[config.mk]
export PLATFORM = ihp-sg13g2
export DESIGN_NAME = sw_seq_feeder
export DESIGN_NICKNAME = d
export VERILOG_FILES = /design/src/rtl/sw_seq_feeder_pkg.sv /design/src/rtl/sw_feeder_rd_pipe.sv /design/src/rtl/sw_seq_feeder.sv
export SDC_FILE = /design/constraint.sdc
export NUM_CORES = 1
export LEC_CHECK = 0
export ABC_AREA = 1
export BUFFER_PORTS_ARGS = -buffer_cell sg13g2_buf_2
export CAP_MARGIN = 20
export CELL_PAD_IN_SITES_DETAIL_PLACEMENT = 0
export CELL_PAD_IN_SITES_GLOBAL_PLACEMENT = 1
export CORE_UTILIZATION = 43
export CTS_BUF_LIST = sg13g2_buf_4 sg13g2_buf_8 sg13g2_buf_16
export DETAILED_ROUTE_END_ITERATION = 6
export GPL_ROUTABILITY_DRIVEN = 0
export PLACE_DENSITY_LB_ADDON = 0.3
export SLEW_MARGIN = 0
export SYNTH_ARGS = -nofsm -noshare
export SYNTH_HDL_FRONTEND = slang
export SYNTH_SLANG_ARGS = --single-unit
export TNS_END_PERCENT = 1
[constraint.sdc]
create_clock -name clk -period 3 [get_ports clk]
set_clock_uncertainty 0.15 [all_clocks]
set_input_delay 0.3 -clock clk [delete_from_list [all_inputs] [get_ports clk]]
set_output_delay 0.3 -clock clk [all_outputs]
set_load 0.01 [all_outputs]
[src/rtl/sw_seq_feeder_pkg.sv]
// sw_seq_feeder_pkg: shared widths, chunk size, FSM encoding and base codes for the sequence feeder.
package sw_seq_feeder_pkg;
  localparam int BP_WIDTH      = 3;
  localparam int ADDRESS_WIDTH = 10;
  localparam int N_PE          = 32;
  localparam int DRAIN_CYCLES  = N_PE + 2;
  localparam logic [2:0] S_IDLE   = 3'd0;
  localparam logic [2:0] S_CRST   = 3'd1;
  localparam logic [2:0] S_LOAD   = 3'd2;
  localparam logic [2:0] S_LGAP   = 3'd3;
  localparam logic [2:0] S_STREAM = 3'd4;
  localparam logic [2:0] S_DRAIN  = 3'd5;
  localparam logic [BP_WIDTH-1:0] BASE_A = 3'd0;
  localparam logic [BP_WIDTH-1:0] BASE_C = 3'd1;
  localparam logic [BP_WIDTH-1:0] BASE_G = 3'd2;
  localparam logic [BP_WIDTH-1:0] BASE_T = 3'd3;
  localparam logic [BP_WIDTH-1:0] BASE_N = 3'd4;
endpackage

[src/rtl/sw_feeder_rd_pipe.sv]
// sw_feeder_rd_pipe: aligns a 1-cycle memory read with its qualifier and holds the last base;
// with SW_FEEDER_STALL_EN a one-entry skid keeps the base that lands during a stall.
module sw_feeder_rd_pipe #(
  parameter int W = 3
) (
  input  logic         clk,
  input  logic         rst_i,
`ifdef SW_FEEDER_STALL_EN
  input  logic         stall_i,
`endif
  input  logic         issue_i,
  input  logic [W-1:0] data_i,
  output logic [W-1:0] data_o,
  output logic         vld_o
);
  logic         vld_q;
  logic [W-1:0] hold_q;
`ifdef SW_FEEDER_STALL_EN
  logic         skid_full_q;
  logic [W-1:0] skid_q;
  logic [W-1:0] cur;
  assign cur    = skid_full_q ? skid_q : data_i;
  assign vld_o  = vld_q & ~stall_i;
  assign data_o = vld_o ? cur : hold_q;
  always_ff @(posedge clk) begin
    if (rst_i) begin
      vld_q       <= 1'b0;
      hold_q      <= '0;
      skid_full_q <= 1'b0;
      skid_q      <= '0;
    end else if (stall_i) begin
      if (vld_q && !skid_full_q) begin
        skid_q      <= data_i;
        skid_full_q <= 1'b1;
      end
    end else begin
      vld_q       <= issue_i;
      skid_full_q <= 1'b0;
      if (vld_q) hold_q <= cur;
    end
  end
`else
  assign vld_o  = vld_q;
  assign data_o = vld_q ? data_i : hold_q;
  always_ff @(posedge clk) begin
    if (rst_i) begin
      vld_q  <= 1'b0;
      hold_q <= '0;
    end else begin
      vld_q <= issue_i;
      if (vld_q) hold_q <= data_i;
    end
  end
`endif
endmodule

[src/rtl/sw_seq_feeder.sv]
// sw_seq_feeder: chunks the query into N_PE-base loads, streams the target per chunk and resets the PE chain between chunks.
// Optional SW_FEEDER_STALL_EN adds stall_i, which freezes the sequencer and masks the output qualifiers.
module sw_seq_feeder
  import sw_seq_feeder_pkg::*;
(
  input  logic                     clk,
  input  logic                     reset_i,
  input  logic                     start_i,
`ifdef SW_FEEDER_STALL_EN
  input  logic                     stall_i,
`endif
  input  logic [ADDRESS_WIDTH-1:0] query_len_i,
  input  logic [ADDRESS_WIDTH-1:0] target_len_i,
  output logic [ADDRESS_WIDTH-1:0] q_addr_o,
  input  logic [BP_WIDTH-1:0]      q_data_i,
  output logic [ADDRESS_WIDTH-1:0] t_addr_o,
  input  logic [BP_WIDTH-1:0]      t_data_i,
  output logic [BP_WIDTH-1:0]      s_out,
  output logic                     s_update_out,
  output logic [BP_WIDTH-1:0]      t_out,
  output logic                     valid_out,
  output logic [ADDRESS_WIDTH-1:0] col_out,
  output logic                     PE_rst_o,
  output logic                     busy_o,
  output logic                     chunk_done_o,
  output logic                     done_o
);
  localparam logic [ADDRESS_WIDTH-1:0] NPE = ADDRESS_WIDTH'(N_PE);
  localparam logic [ADDRESS_WIDTH-1:0] DRN = ADDRESS_WIDTH'(DRAIN_CYCLES);
  logic [2:0]               st_q, st_d;
  logic [ADDRESS_WIDTH-1:0] cnt_q, cnt_d, base_q, base_d, lq_q, lq_d, lt_q, lt_d;
  logic [ADDRESS_WIDTH-1:0] rem, lk, cnt_end;
  logic                     more, at_end, stall;
`ifdef SW_FEEDER_STALL_EN
  assign stall = stall_i;
`else
  assign stall = 1'b0;
`endif
  // DRAIN runs DRAIN_CYCLES+1 cycles: the first carries the last target base out of the read pipe.
  always_comb begin
    rem     = lq_q - base_q;
    more    = rem > NPE;
    lk      = more ? NPE : rem;
    cnt_end = st_q == S_LOAD ? lk - 1'b1 : st_q == S_STREAM ? lt_q - 1'b1 : st_q == S_DRAIN ? DRN : '0;
    at_end  = cnt_q == cnt_end;
    st_d    = st_q;
    cnt_d   = cnt_q;
    base_d  = base_q;
    lq_d    = lq_q;
    lt_d    = lt_q;
    if (!stall) begin
      cnt_d = at_end ? '0 : cnt_q + 1'b1;
      case (st_q)
        S_IDLE: if (start_i) begin
          st_d   = S_CRST;
          base_d = '0;
          lq_d   = query_len_i;
          lt_d   = target_len_i;
        end
        S_CRST:   st_d = S_LOAD;
        S_LOAD:   st_d = at_end ? S_LGAP : S_LOAD;
        S_LGAP:   st_d = S_STREAM;
        S_STREAM: st_d = at_end ? S_DRAIN : S_STREAM;
        S_DRAIN: if (at_end) begin
          st_d   = more ? S_CRST : S_IDLE;
          base_d = more ? base_q + NPE : base_q;
        end
        default:  st_d = S_IDLE;
      endcase
    end
  end
  always_ff @(posedge clk) begin
    if (reset_i) begin
      st_q   <= S_IDLE;
      cnt_q  <= '0;
      base_q <= '0;
      lq_q   <= '0;
      lt_q   <= '0;
    end else begin
      st_q   <= st_d;
      cnt_q  <= cnt_d;
      base_q <= base_d;
      lq_q   <= lq_d;
      lt_q   <= lt_d;
    end
  end
  assign q_addr_o     = st_q == S_LOAD ? base_q + lk - 1'b1 - cnt_q : '0;
  assign t_addr_o     = st_q == S_STREAM ? cnt_q : '0;
  assign col_out      = base_q;
  assign PE_rst_o     = st_q != S_CRST;
  assign busy_o       = st_q != S_IDLE;
  assign chunk_done_o = st_q == S_DRAIN && at_end && !stall;
  assign done_o       = chunk_done_o && !more;
  sw_feeder_rd_pipe #(.W(BP_WIDTH)) u_q_pipe (
    .clk    (clk),
    .rst_i  (reset_i),
`ifdef SW_FEEDER_STALL_EN
    .stall_i(stall_i),
`endif
    .issue_i(st_q == S_LOAD),
    .data_i (q_data_i),
    .data_o (s_out),
    .vld_o  (s_update_out)
  );
  sw_feeder_rd_pipe #(.W(BP_WIDTH)) u_t_pipe (
    .clk    (clk),
    .rst_i  (reset_i),
`ifdef SW_FEEDER_STALL_EN
    .stall_i(stall_i),
`endif
    .issue_i(st_q == S_STREAM),
    .data_i (t_data_i),
    .data_o (t_out),
    .vld_o  (valid_out)
  );
endmodule

==> flow_summary.ini, run 1 <==
[drt]
drt-total-wl_um = 12100
route.metal4.wl_um = 319
wl_metal2_um = 6600
dr.pass1.iters = 4
vias = 3100
drc = 0
ant_nets = 0
drt_iter0_drc = 165
wl_per_cell_um = 20.3
viasPerCell = 5.20
wl_metal3_um = 5180

[synth]
syn_area_mm2 = 0.00603
syn_inst = 463
synth_top_cells_by_area = dfrbpq_1, nor2_1, xnor2_1
yosys.area.top_type = dfrbpq_1
ys_seq_area_share_pct = 37.4
synth-seq-cells = 46
synth_cell_types = 28
ys_warn_count = 1
syn_area_per_cell_um2 = 13.0
yosysTopAreaCellShare_pct = 37.4

[pwr]
power_uw = 2260
leakage_uw = 0.412
ir_worst_vdd_v = 0.00529
power.density_mw_per_mm2 = 319

[flow_run]
maxCapViolCount = 0

[sta]
rsz0062_at_grt = yes
finalCritPeriodShare_pct = 94.5
layout_min_cycle_time_ps = 2840
relSlewSlack_pct = 90.4
drv_slew = 0
finalSetupTns_ps = 0
max_freq_ghz = 0.353
worst_slack_ps = 164
drv_fanout = 0
final-hold-violation-count = 0
finalSetupViolations = 0
tightest_slew_ps = 240

[outcome]
status = finished clean

[setup_path]
cp_num_buf_inv = 2
cpMaxStageDelayCell = dfrbpq_2
path_common_cell = nand2_2
crit_required_ps = 2550
slowest_delay_ps = 230
crit_family = simple AND/OR/NAND/NOR gates
startpoint_type = register
critPathKind = reg -> out
crit_fanout = 6
worstPathArrival_ps = 2390
end_kind = primary output

[floorplan]
io-pin-count = 71
die_w_um = 153
rows = 30
die_height_um = 153
die_area_mm2 = 0.0235
start_util_pct = 45.0
core_mm2 = 0.0134
num_tap_cells = 0

[final_layout]
final_nets = 625
n_antenna_cell = 0
area_delta_synth_final_pct = 17.6
drive_gt1_share_pct = 21.6
final_cell_mix = buf_2, nor2_1, inv_1
layout_commonest_cell = buf_2

[cts]
htreeDepth = 3
clockBufferDepth = 2
clock_latency_ps = 240
clkTransAtPathRegs_ps = 50
clock-sinks = 46
cts_tree = done
root_buffer = buf_4
cts_buffers = 9

[global_routing]
grt_pass1_vias = 3156
grt_max_degree = 9
grt_use_total_pct = 7.13
overflow = 0
grt_pass1_wl_um = 19300
antenna_found_initial = 0

[worst_hold_path]
hp-class = in -> reg

[placed_design]
post-place-ws_ps = 237
port_buffers = 65
hpwl_um = 9850
[metrics by stage]
| stage | utilization, % | hold slack, ps | cell area (um2) | std cells |
|---|---|---|---|---|
| after floorplan | - | 124 | 6380 | 512 |
| after global placement | 50.7 | 141 | 6790 | 571 |
| after CTS | 51.8 | 68.4 | 6940 | 582 |
| after global routing | 52.9 | 54.8 | 7080 | 596 |
| final | 52.9 | 76.9 | 7080 | 596 |
| after detailed placement | 50.7 | 149 | 6790 | 571 |
[synth_stat cells]
cell       n
a21oi_2    1
o21ai_1   41
nor3_2     2
a21oi_1   41
tiehi      1
nand3_1   18
nand2_1   44
xor2_1     9
inv_2      3
a21o_1     1
xnor2_1   29
nand2b_1   5
nor2b_1   13
nand2_2   22
dfrbpq_1  46
a22oi_1    1
buf_8      5
nor2_1    63
buf_1     16
buf_4      2
nor3_1    20
nand2b_2   1
inv_1     58
nand4_1    7
nor2_2    11
inv_4      1
tielo      1
buf_16     1
[routing by layer]
metal / part of all wire (%) / GRT usage, % / up-vias
Metal3: 43 / 11.0 / 53
Metal4: 2.6 / 0.290 / 0
Metal1: - / - / 1718
Metal2: 55 / 18.1 / 1329
Metal5: 0 / 0 / -
[worst paths after layout]
path	start	end	slack [ps]	depth (start not counted)
hold / removal	reset_i	st_q[2]$_SDFFE_PP0P_	80	2
setup / recovery	col_out[6]$_SDFFE_PP0P_	q_addr_o[9]	160	25
hold reg to reg	lt_q[9]$_SDFFE_PP0P_	lt_q[9]$_SDFFE_PP0P_	160	2
setup reg to reg	col_out[7]$_SDFFE_PP0P_	col_out[5]$_SDFFE_PP0P_	400	24
[logic make-up after synthesis]
group	count (synthesis)	synth area share [%]
other	2	0.241
buffers and inverters	86	10.9
and+or+nand+nor	206	29.3
AOI/OAI and AO/OA	85	13.0
DFF	46	37.4
xor gates and xnor gates	38	9.15
[where the power goes]
group	internal (uW)	total [uW]	switching, uW
clock	112	255	142
sequential	987	1040	56.3
combinational	367	960	593
[worst reg2reg max path: stages, from the launching register on]
cell,delay [ps]
dfrbpq_2,230
inv_2,50
nand2_2,50
nand2_2,60
inv_1,50
nand2_2,70
nand2_2,50
nand3_1,90
nand2_2,50
nor2_2,60
nand2_2,60
buf_4,120
nor2_2,50
buf_1,80
nor2_2,80
nand3_1,170
nand2_1,90
xnor2_1,100
nand3_1,140
nor3_2,150
inv_4,60
nand2_2,70
nand3_1,210
xnor2_1,160
nor2_2,50
[layout make-up]
class	instances	area, um2
inverters	62	356
clock buffers	9	131
repair buffers	97	829
clock inverters	2	10.9
fillers	841	6310
tie cells	51	370
flip-flops and latches	46	2260
multi-input cells	329	3120
[sequential cells by signal, indices dropped and copies added, names as in the netlist]
| name | flops |
|---|---|
| cnt_q | 10 |
| u_q_pipe.hold_q | 3 |
| lt_q | 10 |
| u_q_pipe.vld_o | 1 |
| u_t_pipe.vld_o | 1 |
| u_t_pipe.hold_q | 3 |
| col_out | 5 |
| lq_q | 10 |
| st_q | 3 |
[timing repair]
item | in CTS | in global routing
pin swaps | 1 | 10
setup endpoints to repair | 2 | 5
resized for setup | 2 | 14
setup buffers | 0 | 14
hold buffers | 0 | 0
Note: power is estimated with default switching activity, not from simulation.
==> inputs of run 2 (changes only) <==
--- a/config.mk
+++ b/config.mk
@@ -10,12 +10,13 @@
 export CAP_MARGIN = 20
 export CELL_PAD_IN_SITES_DETAIL_PLACEMENT = 0
 export CELL_PAD_IN_SITES_GLOBAL_PLACEMENT = 1
+export CORE_ASPECT_RATIO = 2
 export CORE_UTILIZATION = 43
 export CTS_BUF_LIST = sg13g2_buf_4 sg13g2_buf_8 sg13g2_buf_16
 export DETAILED_ROUTE_END_ITERATION = 6
 export GPL_ROUTABILITY_DRIVEN = 0
 export PLACE_DENSITY_LB_ADDON = 0.3
-export SLEW_MARGIN = 0
+export SLEW_MARGIN = 20
 export SYNTH_ARGS = -nofsm -noshare
 export SYNTH_HDL_FRONTEND = slang
 export SYNTH_SLANG_ARGS = --single-unit
==> flow_summary.ini, run 2 (same netlist as run 1, synthesis figures left out) <==
[outcome]
status = finished clean

[final_layout]
design_area_mm2 = 0.00711
n_antenna_cell = 0
final_nets = 621
multi_input_area_mm2 = 0.00311
final_cell_mix = buf_2, nor2_1, inv_1
drive_gt1_share_pct = 20.3
regArea_mm2 = 0.00226
largestRegisters = cnt_q (10), lq_q (10), lt_q (10)
num-fill-cells = 847
stdcell_count = 592
layout_commonest_cell = buf_2
area_delta_synth_final_pct = 17.9

[cts]
clock_latency_ps = 180
cts_buffers = 9
cts_tree = done
clock-sinks = 46
root_buffer = buf_8
clkTransAtPathRegs_ps = 30
clockBufferDepth = 2
htreeDepth = 3

[global_routing]
grt_pass1_wl_um = 19700
grt_use_total_pct = 7.47
antenna_found_initial = 0
grt_max_degree = 9
overflow = 0
grt_pass1_vias = 3024

[floorplan]
die_height_um = 202
start_util_pct = 44.6
rows = 43
num_tap_cells = 0
die_w_um = 119
io-pin-count = 71
die_area_mm2 = 0.0240
core_mm2 = 0.0135

[setup_path]
startpoint_type = register
crit_required_ps = 2550
rr_endpoint = col_out[6]$_SDFFE_PP0P_
worstPathArrival_ps = 2360
end_kind = primary output
crit_fanout = 7
reg2reg_from = col_out[5]$_SDFFE_PP0P_
critPathKind = reg -> out
r2r_slack_ps = 390
worstRegToRegCells = 18

[drt]
drt-total-wl_um = 12700
drc = 0
dr.pass1.iters = 4
vias = 3090
ant_nets = 0
drt_iter0_drc = 152
wl_per_cell_um = 21.5
viasPerCell = 5.22

[sta]
worst_slack_ps = 191
layout_min_cycle_time_ps = 2810
relSlewSlack_pct = 89.2
drv_fanout = 0
final-hold-violation-count = 0
max_freq_ghz = 0.356
finalSetupViolations = 0
tightest_slew_ps = 270
rsz0062_at_grt = yes
finalCritPeriodShare_pct = 93.6
drv_slew = 0

[worst_hold_path]
hold_start = lt_q[7]$_SDFFE_PP0P_
min_to = lt_q[7]$_SDFFE_PP0P_
hp-class = reg -> reg
worstHoldPathCells = 2

[placed_design]
placed_area_mm2 = 0.00680
port_buffers = 65
post-place-ws_ps = 224
placed_cells = 572
hpwl_um = 10600

[flow_run]
maxCapViolCount = 0

[pwr]
power.density_mw_per_mm2 = 338
leakage_uw = 0.419
ir_worst_vdd_v = 0.00454
-- run 2: cell count changes in the layout (fill, tap and decap cells not counted), sizes merged --
cell | previous run | this run
buf | 106 | 102
-- run 2: worst max-delay path by stage --
stage | start | endpoint | depth (start not counted)
finish | col_out[5]$_SDFFE_PP0P_ | q_addr_o[8] | 20
global route | col_out[7]$_SDFFE_PP0P_ | q_addr_o[9] | 28
CTS | col_out[7]$_SDFFE_PP0P_ | q_addr_o[8] | 27
detailed placement | col_out[7]$_SDFFE_PP0P_ | col_out[5]$_SDFFE_PP0P_ | 23
global placement | col_out[7]$_SDFFE_PP0P_ | col_out[5]$_SDFFE_PP0P_ | 23
floorplan | col_out[6]$_SDFFE_PP0P_ | q_addr_o[8] | 23
-- run 2: stage by stage --
step / hold WS (ps) / TNS [ps] / util [%] / power, uW
after floorplan: 124 / 0 / - / 1750
after global placement: 144 / 0 / 50.4 / 1970
after detailed placement: 154 / 0 / 50.4 / 1990
after CTS: 160 / 0 / 52.0 / 2380
after global routing: 160 / -71.7 / 52.6 / 2570
final: 159 / 0 / 52.6 / 2400
-- run 2: layout make-up --
type | count | share of cell area [%]
Multi-Input combinational cell | 329 | 43.8
Inverter | 62 | 4.90
Clock inverter | 2 | 0.153
Tie cell | 51 | 5.21
Timing Repair Buffer | 93 | 11.2
Sequential cell | 46 | 31.8
Clock buffer | 9 | 2.99
-- run 2: repair_timing --
item	in CTS	in global routing
endpoints found under the setup margin	0	7
gates resized for setup	0	5
setup buffers	0	9
hold buffers	0	0
hold endpoints to repair	0	0
-- run 2: worst max-delay path, stage by stage (launching register included) --
cell and delay, ps:
dfrbpq_1 190, buf_1 200, xnor2_1 240, nand2b_2 180, nand2_2 90, buf_1 120
nor3_2 110, nand3_1 110, o21ai_1 160, nand2_2 80, nand2_2 50, nand2_2 50
nand2_2 40, nand2_2 60, nand2_2 40, nand2_2 60, nand2_2 50, nand2_1 70
xor2_1 110, a21oi_1 80, buf_2 100
-- run 2: per-layer routing --
| layer | routed length (um) | share of wire [%] | GRT usage, % |
|---|---|---|---|
| Metal4 | 438 | 3.4 | 0.229 |
| Metal5 | 0 | 0 | 0 |
| Metal3 | 4550 | 36 | 9.56 |
| Metal2 | 7720 | 61 | 21.4 |
-- run 2: power by group --
| part | switching, uW | internal [uW] |
|---|---|---|
| combinational | 617 | 363 |
| sequential | 56.6 | 988 |
| clock | 156 | 222 |
